## src/rtl/pipe_pkg.sv

```systemverilog
// Shared definitions for the pipeline hazard scheduler:
// scheduler state encoding, register-zero constant, the register match helper
// and the default MUL occupancy.
package pipe_pkg;

    localparam int unsigned REG_W       = 5;
    localparam int unsigned MUL_LAT_DEF = 4;

    localparam logic [REG_W-1:0] REG_ZERO = 5'd0;

    typedef enum logic {
        RUN      = 1'b0,
        MUL_BUSY = 1'b1
    } sched_state_e;

    // A source/destination pair only conflicts when it names a real register; $0 is hardwired.
    function automatic logic match(input logic [REG_W-1:0] a, input logic [REG_W-1:0] b);
        return (a == b) && (a != REG_ZERO);
    endfunction

endpackage

```

## src/rtl/hazard_detect.sv

```systemverilog
// Combinational hazard terms that forwarding cannot cover.
//   ifid_rs/ifid_rt/ifid_uses_rt : operands of the ID instruction
//   id_branch                    : ID instruction compares its operands in ID
//   idex_*                       : EX-stage instruction (load flag, writeback flag, dest)
//   exmem_*                      : MEM-stage instruction (load flag, dest)
//   lu_c / br1_c / br2_c         : load-use, branch-vs-EX, branch-vs-MEM-load hazards
module hazard_detect
    import pipe_pkg::*;
(
    input  logic [REG_W-1:0] ifid_rs,
    input  logic [REG_W-1:0] ifid_rt,
    input  logic             ifid_uses_rt,
    input  logic             id_branch,
    input  logic             idex_mem_read,
    input  logic             idex_reg_write,
    input  logic [REG_W-1:0] idex_reg_dst,
    input  logic             exmem_mem_read,
    input  logic [REG_W-1:0] exmem_reg_dst,
    output logic             lu_c,
    output logic             br1_c,
    output logic             br2_c
);

    logic ex_hits_rs;
    logic ex_hits_rt;
    logic mem_hits_src;

    always_comb begin
        ex_hits_rs   = match(idex_reg_dst, ifid_rs);
        ex_hits_rt   = match(idex_reg_dst, ifid_rt);
        mem_hits_src = match(exmem_reg_dst, ifid_rs) || match(exmem_reg_dst, ifid_rt);

        // Load data is not available until MEM, so any EX load feeding ID stalls once.
        lu_c  = idex_mem_read && (ex_hits_rs || (ifid_uses_rt && ex_hits_rt));
        // Branches compare in ID, so they need results one stage earlier than EX does.
        br1_c = id_branch && idex_reg_write && (ex_hits_rs || ex_hits_rt);
        br2_c = id_branch && exmem_mem_read && mem_hits_src;
    end

endmodule

```

## src/rtl/hazard_sched.sv

```systemverilog
// Pipeline hazard scheduler for the 5-stage core.
//   Clk, Rst           : clock (rising edge), asynchronous active-low reset
//   IFID_* / ID_*      : ID-stage operand, branch, taken and MUL-start information
//   IDEX_* / EXMEM_*   : EX and MEM stage producer information
//   PC_Write, IFID_Write, IFID_Flush, IDEX_Bubble, EX_Hold : combinational pipeline controls
//   StallCycles        : saturating count of cycles with PC_Write=0
module hazard_sched
    import pipe_pkg::*;
#(
    parameter int unsigned MUL_LAT = MUL_LAT_DEF,
    parameter int unsigned CNT_W   = 32
) (
    input  logic             Clk,
    input  logic             Rst,
    input  logic [4:0]       IFID_Rs,
    input  logic [4:0]       IFID_Rt,
    input  logic             IFID_UsesRt,
    input  logic             ID_Branch,
    input  logic             ID_Taken,
    input  logic             IDEX_MemRead,
    input  logic             IDEX_RegWrite,
    input  logic [4:0]       IDEX_RegDst,
    input  logic             EXMEM_MemRead,
    input  logic [4:0]       EXMEM_RegDst,
    input  logic             ID_MulStart,
    output logic             PC_Write,
    output logic             IFID_Write,
    output logic             IFID_Flush,
    output logic             IDEX_Bubble,
    output logic             EX_Hold,
    output logic [CNT_W-1:0] StallCycles
);

    localparam int unsigned MC_W = (MUL_LAT > 2) ? $clog2(MUL_LAT) : 1;

    sched_state_e     state_q, state_d;
    logic [MC_W-1:0]  mul_cnt_q, mul_cnt_d;
    logic [CNT_W-1:0] stall_cnt_q, stall_cnt_d;

    logic lu_c;
    logic br1_c;
    logic br2_c;
    logic stall_c;

    hazard_detect u_detect (
        .ifid_rs        (IFID_Rs),
        .ifid_rt        (IFID_Rt),
        .ifid_uses_rt   (IFID_UsesRt),
        .id_branch      (ID_Branch),
        .idex_mem_read  (IDEX_MemRead),
        .idex_reg_write (IDEX_RegWrite),
        .idex_reg_dst   (IDEX_RegDst),
        .exmem_mem_read (EXMEM_MemRead),
        .exmem_reg_dst  (EXMEM_RegDst),
        .lu_c           (lu_c),
        .br1_c          (br1_c),
        .br2_c          (br2_c)
    );

    assign stall_c = lu_c || br1_c || br2_c;

    // State, MUL occupancy and stall counter registers.
    always_ff @(posedge Clk or negedge Rst) begin
        if (!Rst) begin
            state_q     <= RUN;
            mul_cnt_q   <= '0;
            stall_cnt_q <= '0;
        end else begin
            state_q     <= state_d;
            mul_cnt_q   <= mul_cnt_d;
            stall_cnt_q <= stall_cnt_d;
        end
    end

    // Next state and pipeline controls; reset forces the idle controls regardless of inputs.
    always_comb begin
        state_d     = state_q;
        mul_cnt_d   = mul_cnt_q;
        stall_cnt_d = stall_cnt_q;
        PC_Write    = 1'b1;
        IFID_Write  = 1'b1;
        IFID_Flush  = 1'b0;
        IDEX_Bubble = 1'b0;
        EX_Hold     = 1'b0;

        if (Rst) begin
            case (state_q)
                RUN: begin
                    if (stall_c) begin
                        PC_Write    = 1'b0;
                        IFID_Write  = 1'b0;
                        IDEX_Bubble = 1'b1;
                    end else if (ID_Taken) begin
                        IFID_Flush = 1'b1;
                    end else if (ID_MulStart) begin
                        state_d   = MUL_BUSY;
                        mul_cnt_d = MC_W'(MUL_LAT - 1);
                    end
                end
                MUL_BUSY: begin
                    PC_Write   = 1'b0;
                    IFID_Write = 1'b0;
                    EX_Hold    = 1'b1;
                    mul_cnt_d  = mul_cnt_q - MC_W'(1);
                    if (mul_cnt_q == MC_W'(1)) begin
                        state_d = RUN;
                    end
                end
                default: state_d = RUN;
            endcase

            if (!PC_Write && (stall_cnt_q != {CNT_W{1'b1}})) begin
                stall_cnt_d = stall_cnt_q + CNT_W'(1);
            end
        end
    end

    assign StallCycles = stall_cnt_q;

endmodule

```

## config.mk

```make
export PLATFORM = asap7
export DESIGN_NAME = hazard_sched
export DESIGN_NICKNAME = d
export VERILOG_FILES = /design/src/rtl/pipe_pkg.sv /design/src/rtl/hazard_detect.sv /design/src/rtl/hazard_sched.sv
export SDC_FILE = /design/constraint.sdc
export NUM_CORES = 1
export LEC_CHECK = 0
export BUFFER_PORTS_ARGS = -buffer_cell BUFx4_ASAP7_75t_R
export CORE_UTILIZATION = 60
export CORNER = TC
export CTS_BUF_LIST = BUFx8_ASAP7_75t_R
export CTS_CLUSTER_SIZE = 20
export DETAILED_ROUTE_END_ITERATION = 16
export PLACE_DENSITY_LB_ADDON = 0.08
export SYNTH_ARGS = -nofsm -noshare
export SYNTH_HDL_FRONTEND = slang
export SYNTH_SLANG_ARGS = --single-unit
```

## constraint.sdc

```tcl
# times in ps, capacitances in fF
create_clock -name Clk -period 981 [get_ports Clk]
set_input_delay 0 -clock Clk [delete_from_list [all_inputs] [get_ports Clk]]
set_output_delay 0 -clock Clk [all_outputs]
set_load 2 [all_outputs]
```

==> results.yml, run 1 <==
drt:
  drtIter0Drc: 53
  firstDrtPassIters: 2
  wire_per_inst_um: 1.69
  routed_wirelength_um: 665
  drc: 0
  vias_per_cell: 6.37
  ant_nets: 0
  num_vias: 2509
global_route:
  grt_pass1_wl_mm: 1.07
  grt_use_total_pct: 9.20
  grt_max_degree: 36
  grt_pass1_vias: 2443
  grt_overflow: 0
clock_network:
  cts_sinks: 35
  cts_resized: 0
  cts_buffer_depth: 2
  cts_root_buf: "BUFx8"
  clk_pin_slew_ps: 15
  cts_buffers: 5
  clock_latency_ps: 47
  cts_max_level: 2
  cts_tree: "done"
critical_path:
  cp-start-kind: "register"
  crit_type: "register to register"
  crit_arrival_ps: 394
  path_max_fanout: 15
  crit_required_ps: 1012
  cp-end-kind: "register"
final_layout:
  register_area_um2: 13.3
  nets: 366
  stdcell_area_um2: 45.4
  nFillCells: 302
  finish.utilization_pct: 78.9
  multi_input_area_um2: 19.0
  area_growth_pct: 29.1
  drive_gt1_share_pct: 41.7
  n_antenna_cell: 0
floorplan:
  row_count: 28
  dieArea_um2: 93.2
  core_area_um2: 57.6
  fp.dieW_um: 9.66
  io_pins: 66
  start_util_pct: 61.1
  fp.dieH_um: 9.66
timing:
  timing.final.crit_share_pct: 37.1
  clock.fmax_mhz: 2750
  setup_viol: 0
  drv_slew: 0
  worst_pin_slew_ps: 181
  rsz0062_at_grt: "no"
  fin_crit_ps: 364
  max_slew_margin_pct: 43.5
  fin_worst_hold_slack_ps: 2.64
  clock_skew_ps: 2.53
  setup_tns_ps: 0
  hold_viol: 0
logic_synthesis:
  netlist_area_um2: 35.2
  async_reset_ff_share_pct: 100
  avgSynthCellArea_um2: 0.149
  yosysWarnings: 1
  synth.yosys.seq_area_share_pct: 37.7
  yosys_register_bits: 35
  synth.distinct_cells: 37
  ys.flop_type: "DFFASRHQNx1"
  syn_inst: 236
pwr:
  vdd_drop_max_v: 0.000946
  p_leak_nw: 38.3
  powerDensity_nw_per_um2: 3170
hold_path:
  min_path_type: "input port to register"
placement:
  port_buffers: 65
  gp_congestion: 0.561
  dp_hpwl_um: 529
  place_area_um2: 44.0
run:
  maxCapViolCount: 0
run_status:
  status: "finished, final reports clean"
==> cell type report <==
type	instances	area share, %
Tie cell	35	3.37
Multi-Input combinational cell	151	41.9
Sequential cell	35	29.2
Tap cell	56	3.60
Inverter	42	4.21
Clock inverter	2	0.417
Clock buffer	6	2.31
Timing Repair Buffer	67	14.9
==> through the flow <==
step / setup WS (ps) / instances / total power [mW]
3_5_place_dp: 620 / 384 / 0.107
5_1_grt: 609 / 394 / 0.148
4_1_cts: 619 / 394 / 0.145
3_3_place_gp: 620 / 384 / 0.106
6_report: 617 / 394 / 0.144
2_1_floorplan: 649 / 270 / 0.0915
==> worst max-delay path: stages (launching register included) <==
cell	delay, ps
DFFASRHQNx1	80
OR5x2	72
NOR3x2	28
NAND3x1	18
OR3x1	74
AND3x1	40
XNOR2x2	32
==> layout by cell type (no fill, tap or decap), types with 7 or more instances in the layout <==
cell type	synthesis	final
XNOR2x2	34	34
DFFASRHQNx1	35	35
AND3x1	12	12
OR3x1	11	11
AO21x1	7	7
INVx1	41	41
AND2x2	10	10
OR4x1	15	15
BUFx4	0	65
NOR2x1	8	8
TIEHIx1	1	35
==> state kept, by name, indices dropped and copies added, names as in the netlist <==
signal and flops:
StallCycles 32, mul_cnt_q 2, state_q 1
==> power breakdown <==
part | switching, mW | internal (mW) | leakage, nW | total (mW)
sequential | 0.00751 | 0.0441 | 6.26 | 0.0516
combinational | 0.0258 | 0.0286 | 30.4 | 0.0544
clock | 0.0160 | 0.0219 | 1.66 | 0.0379
total | 0.0493 | 0.0946 | 38.3 | 0.144
==> synthesized netlist by cell type (2+ instances only) <==
master | count | share of area (%)
NOR3x1 | 2 | 0.91
AND3x1 | 12 | 3.0
BUFx6f | 2 | 0.83
AND4x1 | 5 | 1.5
NOR2x1 | 8 | 2.0
AND2x2 | 10 | 2.5
OR2x2 | 4 | 1.0
AO31x2 | 4 | 2.7
OR5x1 | 6 | 2.0
NAND2x1 | 3 | 0.75
AO21x1 | 7 | 1.7
INVx1 | 41 | 5.1
OA21x2 | 5 | 1.5
AOI21x1 | 5 | 1.7
OR4x1 | 15 | 4.4
XNOR2x1 | 6 | 3.0
OA31x2 | 2 | 1.2
OR3x1 | 11 | 2.7
XNOR2x2 | 34 | 16
BUFx2 | 2 | 0.41
AND5x2 | 2 | 1.7
DFFASRHQNx1 | 35 | 38
==> cells by family (layout without fill, tap and decap cells) <==
group / after synthesis / after routing / synth area share [%]
DFF: 35 / 35 / 37.7
xor gates and xnor gates: 40 / 40 / 18.5
AOI/OAI and AO/OA: 27 / 27 / 10.4
and+or+nand+nor: 84 / 84 / 25.3
buffers and inverters: 49 / 117 / 8.00
other: 1 / 35 / 0.124
==> metal layers <==
metal  track usage, %  vias up  wire length (µm)
M7                  0        -                 0
M5               3.26        0                36
M6                  0        0                 0
M2               18.2     1331               210
M1                  -      950                 -
M4               4.04       49                74
M3               19.4      179               344
==> what timing repair did <==
item,4_1_cts,5_1_grt
endpoints found under the hold margin,35,0
setup buffers,0,0
hold buffers,2,0
==> path summary, 6_finish.rpt <==
path                                      start              end  slack (ps)  cells past startpoint
worst min-delay path                ID_MulStart          state_q           3                      4
min in group asynchronous                   Rst  StallCycles[15]          24                      3
max in group asynchronous                   Rst          state_q         919                      3
worst max-delay path             StallCycles[0]  StallCycles[20]         617                      6
worst min register to register  StallCycles[19]  StallCycles[19]          64                      1
worst max register to register   StallCycles[0]  StallCycles[20]         617                      6
Power figures use the tool's default switching activity.
==> run 2: changes to the inputs <==
--- a/config.mk
+++ b/config.mk
@@ -6,7 +6,7 @@
 export NUM_CORES = 1
 export LEC_CHECK = 0
 export BUFFER_PORTS_ARGS = -buffer_cell BUFx4_ASAP7_75t_R
-export CORE_UTILIZATION = 60
+export CORE_UTILIZATION = 56
 export CORNER = TC
 export CTS_BUF_LIST = BUFx8_ASAP7_75t_R
 export CTS_CLUSTER_SIZE = 20
==> constraint.sdc (replaced) <==
# times in ps, capacitances in fF
create_clock -name Clk -period 370 [get_ports Clk]
set_input_delay 0 -clock Clk [delete_from_list [all_inputs] [get_ports Clk]]
set_output_delay 0 -clock Clk [all_outputs]
set_load 2 [all_outputs]
==> run 2 against run 1 <==
Clock-buffer cell count down 1; critical path type unchanged; combinational power rose to 2.8 times the previous value; largest cell class unchanged; register-to-register slack lost 600 ps; cell count increased by 1.3%; die area increased by 5.6%; sequential cell count unchanged; non-clock buffer count rose by 4; cell area up 0.32%; critical path depth stayed put; sequential power grew to 2.6 times the previous value.
==> results.yml, run 2 (synthesis gave the netlist of run 1 again) <==
critical_path:
  cp-end-kind: "register"
  r2r_setup_slack_ps: 20
  rr_worst_depth: 6
  crit_type: "register to register"
  path_max_fanout: 15
  cp-start-kind: "register"
  crit_arrival_ps: 380
  r2r-start: "StallCycles[1]"
  r2r_end: "StallCycles[20]"
  crit_required_ps: 400
floorplan:
  io_pins: 66
  row_count: 29
  dieArea_um2: 98.5
  start_util_pct: 57.0
  fp.dieW_um: 9.92
  core_area_um2: 61.7
  fp.dieH_um: 9.92
clock_network:
  cts_resized: 0
  cts_buffer_depth: 2
  cts_tree: "done"
  cts_max_level: 2
  cts_root_buf: "BUFx8"
  cts_setup_buffers: 0
  cts_sinks: 35
  clock_latency_ps: 48
  cts_buffers: 5
  clk_pin_slew_ps: 16
final_layout:
  n_antenna_cell: 0
  register_area_um2: 13.3
  drive_gt1_share_pct: 41.9
  nets: 370
  multi_input_area_um2: 19.0
  largest_reg_flops: 32
  nFillCells: 328
  final_cell_mix: "BUFx4 (65), INVx1 (42), DFFASRHQNx1 (35), TIEHIx1 (35), XNOR2x2 (34)"
  final_common_cell: "BUFx4"
  area_growth_pct: 29.5
  finish.utilization_pct: 73.8
placement:
  dp_hpwl_um: 525
  place_ws_ps: 20.6
  port_buffers: 65
  gp_congestion: 0.530
pwr:
  p_leak_nw: 38.3
  powerDensity_nw_per_um2: 8140
  vdd_drop_max_v: 0.00239
timing:
  rsz0062_at_grt: "no"
  fin_crit_ps: 350
  max_slew_margin_pct: 63.6
  clock_skew_ps: 2.94
  worst_pin_slew_ps: 116
  setup_tns_ps: 0
  clock.fmax_mhz: 2860
  setup_viol: 0
  drv_slew: 0
  setup_ws_ps: 20.2
  timing.final.crit_share_pct: 94.5
  hold_viol: 0
global_route:
  grt_overflow: 0
  grt_pass1_wl_mm: 1.08
  grt_max_degree: 22
  grt_pass1_vias: 2459
  grt_use_total_pct: 8.50
drt:
  wire_per_inst_um: 1.64
  ant_nets: 0
  drc: 0
  vias_per_cell: 6.28
  drtIter0Drc: 35
  num_vias: 2504
  routed_wirelength_um: 656
  firstDrtPassIters: 2
run_status:
  status: "finished, final reports clean"
hold_path:
  holdPathStages: 5
  min_path_type: "input port to register"
  min_delay_worst_endpoint: "state_q"
  min-delay-start: "ID_Taken"
run:
  maxCapViolCount: 0
run 2: routing by layer:
metal | global-route usage, % | vias up | wire length (µm) | part of all wire (%)
M5 | 3.93 | 0 | 36 | 5.5
M2 | 16.6 | 1353 | 215 | 33
M7 | 0 | - | 0 | 0
M1 | - | 959 | - | -
M4 | 3.80 | 44 | 74 | 11
M3 | 17.3 | 148 | 330 | 50
M6 | 0 | 0 | 0 | 0
run 2: area by class of cell:
type | count | share of cell area, %
Clock buffer | 5 | 1.92
Clock inverter | 2 | 0.256
Sequential cell | 35 | 29.1
Tap cell | 58 | 3.71
Multi-Input combinational cell | 151 | 41.8
Tie cell | 35 | 3.36
Timing Repair Buffer | 71 | 15.6
Inverter | 42 | 4.19
run 2: per-stage QoR:
stage / instance area [µm²] / instances / hold slack, ps / total power [mW]
finish: 45.5 / 399 / 2.18 / 0.371
global route: 45.5 / 399 / 4.49 / 0.383
CTS: 45.5 / 399 / 1.84 / 0.372
detailed placement: 44.3 / 389 / 10.3 / 0.287
global placement: 44.3 / 389 / 10.5 / 0.286
floorplan: 36.7 / 270 / -21.2 / 0.243
run 2: worst max-delay path by stage:
stage                            endpoint  slack [ps]           start  cells after the start
after floorplan           StallCycles[24]          38  StallCycles[0]                      7
after global routing      StallCycles[20]          11  StallCycles[1]                      6
final                     StallCycles[20]          20  StallCycles[1]                      6
after CTS                 StallCycles[20]          21  StallCycles[1]                      6
after global placement    StallCycles[29]          25  StallCycles[1]                      6
after detailed placement  StallCycles[29]          21  StallCycles[1]                      6
run 2: what timing repair did:
action | 4_1_cts | 5_1_grt
hold endpoints to repair | 15 | 0
setup endpoints to repair | 0 | 0
hold buffers | 3 | 0
run 2: power breakdown:
group / switching (mW) / internal (mW) / total, mW
clock: 0.0381 / 0.0475 / 0.0856
combinational: 0.0720 / 0.0788 / 0.151
sequential: 0.0172 / 0.117 / 0.134
total: 0.127 / 0.243 / 0.371
run 2: critical path, cell delays in order (launching register included):
cell	delay, ps
DFFASRHQNx1	72
OR5x2	71
NOR3x2	27
NAND3x1	18
OR3x1	72
AND3x1	39
XNOR2x2	31
==> run 3: changes to the inputs <==
--- a/config.mk
+++ b/config.mk
@@ -6,7 +6,7 @@
 export NUM_CORES = 1
 export LEC_CHECK = 0
 export BUFFER_PORTS_ARGS = -buffer_cell BUFx4_ASAP7_75t_R
-export CORE_UTILIZATION = 56
+export CORE_UTILIZATION = 55
 export CORNER = TC
 export CTS_BUF_LIST = BUFx8_ASAP7_75t_R
 export CTS_CLUSTER_SIZE = 20
@@ -14,4 +14,6 @@
 export PLACE_DENSITY_LB_ADDON = 0.08
 export SYNTH_ARGS = -nofsm -noshare
 export SYNTH_HDL_FRONTEND = slang
+export SYNTH_HIERARCHICAL = 1
+export SYNTH_MINIMUM_KEEP_SIZE = 0
 export SYNTH_SLANG_ARGS = --single-unit
==> run 3 against run 2 <==
Cell area down 1.1%; core utilization up 4.5 points; non-clock buffer count up 19; via count down 1.6%; sequential cell count stayed put; fmax increased by 2.5%; worst hold slack improved by 1.3 ps; power is 5.1% lower; clock power increased by 24%; combinational power shrank 22%; clock skew fell by 0.39 ps; register-to-register slack better by 8 ps.
==> results.yml, run 3 <==
global_route:
  grt_max_degree: 41
  grt_pass1_vias: 2504
  grt_pass1_wl_mm: 1.07
  grt_use_total_pct: 9.13
  grt_overflow: 0
floorplan:
  fp.dieW_um: 9.65
  io_pins: 66
  core_area_um2: 57.6
  dieArea_um2: 93.1
  fp.dieH_um: 9.65
  start_util_pct: 55.9
  row_count: 28
drt:
  routed_wirelength_um: 635
  drtIter0Drc: 50
  vias_per_cell: 6.13
  num_vias: 2463
  ant_nets: 0
  wire_per_inst_um: 1.58
  drc: 0
  firstDrtPassIters: 3
timing:
  fin_crit_ps: 341
  rsz0062_at_grt: "no"
  hold_viol: 0
  timing.final.crit_share_pct: 92.2
  worst_pin_slew_ps: 123
  fin_worst_hold_slack_ps: 3.48
  clock.fmax_mhz: 2930
  setup_viol: 0
  max_slew_margin_pct: 61.6
  clock_skew_ps: 2.55
  drv_slew: 0
final_layout:
  n_antenna_cell: 0
  layout.cells.non_filler: 402
  nets: 374
  largest_reg_flops: 32
  area_growth_pct: 40.0
  final_cell_mix: "BUFx4 (65), INVx1 (38), DFFASRHQNx1 (35), TIEHIx1 (35), XNOR2x2 (32)"
  final_common_cell: "BUFx4"
  drive_gt1_share_pct: 46.2
placement:
  dp_cells: 393
  gp_congestion: 0.538
  port_buffers: 65
  dp_hpwl_um: 519
logic_synthesis:
  avgSynthCellArea_um2: 0.148
  yosysWarnings: 33
  synth.distinct_cells: 33
  synthAdderAreaFrac_pct: 0
  yosys_register_bits: 35
  yosys.area.top_type: "DFFASRHQNx1"
  netlist_area_um2: 32.2
  synth_top_cell_area_share_pct: 41.2
  async_reset_ff_share_pct: 100
  synth.yosys.seq_area_share_pct: 41.2
  yosys.area_share.simple_pct: 24.0
  synth_comb_area_leader: "simple AND/OR/NAND/NOR gates"
  synthXorXnorAreaFrac_pct: 18.7
  yosysMostFrequentCell: "INVx1"
  synth_compound_area_share_pct: 9.24
  netlist_top_cells_count: "INVx1 (38), DFFASRHQNx1 (35), XNOR2x2 (32), OR3x1 (16), OA21x2 (10)"
  syn_inst: 217
  ys.flop_type: "DFFASRHQNx1"
  synthTopCellsByArea: "DFFASRHQNx1 (41%), XNOR2x2 (16%), INVx1 (5.2%)"
pwr:
  p_int_mw: 0.244
  powerDensity_nw_per_um2: 7810
  sw_frac_of_total_pct: 30.6
  vdd_drop_max_v: 0.00278
  p_leak_nw: 40.9
  pwr-share-comb_pct: 33.6
  pwr-share-seq_pct: 36.2
  switchingPower_mw: 0.107
  clkPwrFrac_pct: 30.2
clock_network:
  cts_tree: "done"
  clock_latency_ps: 48
  cts_resized: 0
  cts_buffers: 5
  cts_max_level: 2
  hold_buffers: 1
  cts_buffer_depth: 2
  clk_pin_slew_ps: 15
  cts_sinks: 35
  cts_setup_buffers: 0
  cts_root_buf: "BUFx8"
hold_path:
  min_path_type: "input port to async pin"
critical_path:
  r2r_setup_slack_ps: 29
  slowest_stage: "DFFASRHQNx1"
  cp-start-kind: "register"
  path_max_fanout: 10
  slowest_delay_ps: 72
  crit_type: "register to register"
  r2r_end: "StallCycles[12]"
  cp-end-kind: "register"
  crit_required_ps: 400
  rr_worst_depth: 6
  crit_arrival_ps: 371
  path_cells: "OR3x1 -> OR5x1 -> OA31x2 -> NAND2x1 -> OR4x1 -> AND2x2"
  r2r-start: "StallCycles[16]"
run:
  maxCapViolCount: 0
run_status:
  status: "finished, final reports clean"
run 3: cell families (layout without fill, tap and decap cells):
| family | after synthesis | count (layout) |
|---|---|---|
| compound gates | 26 | 26 |
| buf+inv | 43 | 138 |
| xor+xnor | 37 | 37 |
| flops | 35 | 35 |
| other cells | 1 | 35 |
| simple gates | 75 | 75 |
run 3: power groups by stage:
stage	sequential [mW]	clock, mW	combinational (mW)
floorplan	0.127	0	0.0758
global placement	0.129	0	0.117
detailed placement	0.129	0	0.118
CTS	0.127	0.106	0.119
global route	0.128	0.109	0.124
finish	0.127	0.106	0.118
run 3: area by class of cell:
class	count	area, µm²
Fill cell	308	12.5
Timing Repair Buffer	90	8.81
Multi-Input combinational cell	138	16.7
Tap cell	56	1.63
Sequential cell	35	13.3
Clock inverter	1	0.0875
Clock buffer	7	1.22
Tie cell	35	1.53
Inverter	40	1.81
run 3: worst max path at each step:
stage	start	to	slack [ps]	depth (start not counted)
final	StallCycles[16]	StallCycles[12]	29	6
after global routing	StallCycles[16]	StallCycles[12]	21	6
after CTS	StallCycles[16]	StallCycles[12]	32	6
after detailed placement	IDEX_RegDst[0]	StallCycles[27]	-16	12
after global placement	IDEX_RegDst[0]	StallCycles[27]	-10	12
after floorplan	IDEX_RegDst[0]	StallCycles[27]	9	12
run 3: worst max-delay path, delay by kind of cell (launching register included):
kind | cells | cell delay [ps]
simple gates | 5 | 195
flops | 1 | 72
compound gates | 1 | 54
run 3: per-layer routing:
| metal | up-vias | wire, µm | global-route usage, % |
|---|---|---|---|
| M1 | 943 | - | - |
| M2 | 1319 | 233 | 19.8 |
| M3 | 145 | 298 | 17.4 |
| M4 | 54 | 68 | 4.26 |
| M5 | 2 | 35 | 3.55 |
| M6 | 0 | 0 | 0 |
| M7 | - | 0 | 0 |
run 3: per-stage QoR:
stage / total power [mW] / util [%] / instance area, µm² / setup WS (ps) / TNS, ps
2_1_floorplan: 0.203 / - / 33.7 / 8.72 / 0
3_3_place_gp: 0.246 / 75.9 / 43.7 / -10.4 / -17.8
3_5_place_dp: 0.248 / 75.9 / 43.7 / -16.4 / -37.9
4_1_cts: 0.352 / 78.3 / 45.1 / 31.5 / 0
5_1_grt: 0.361 / 78.3 / 45.1 / 21.4 / 0
6_report: 0.352 / 78.3 / 45.1 / 28.7 / 0
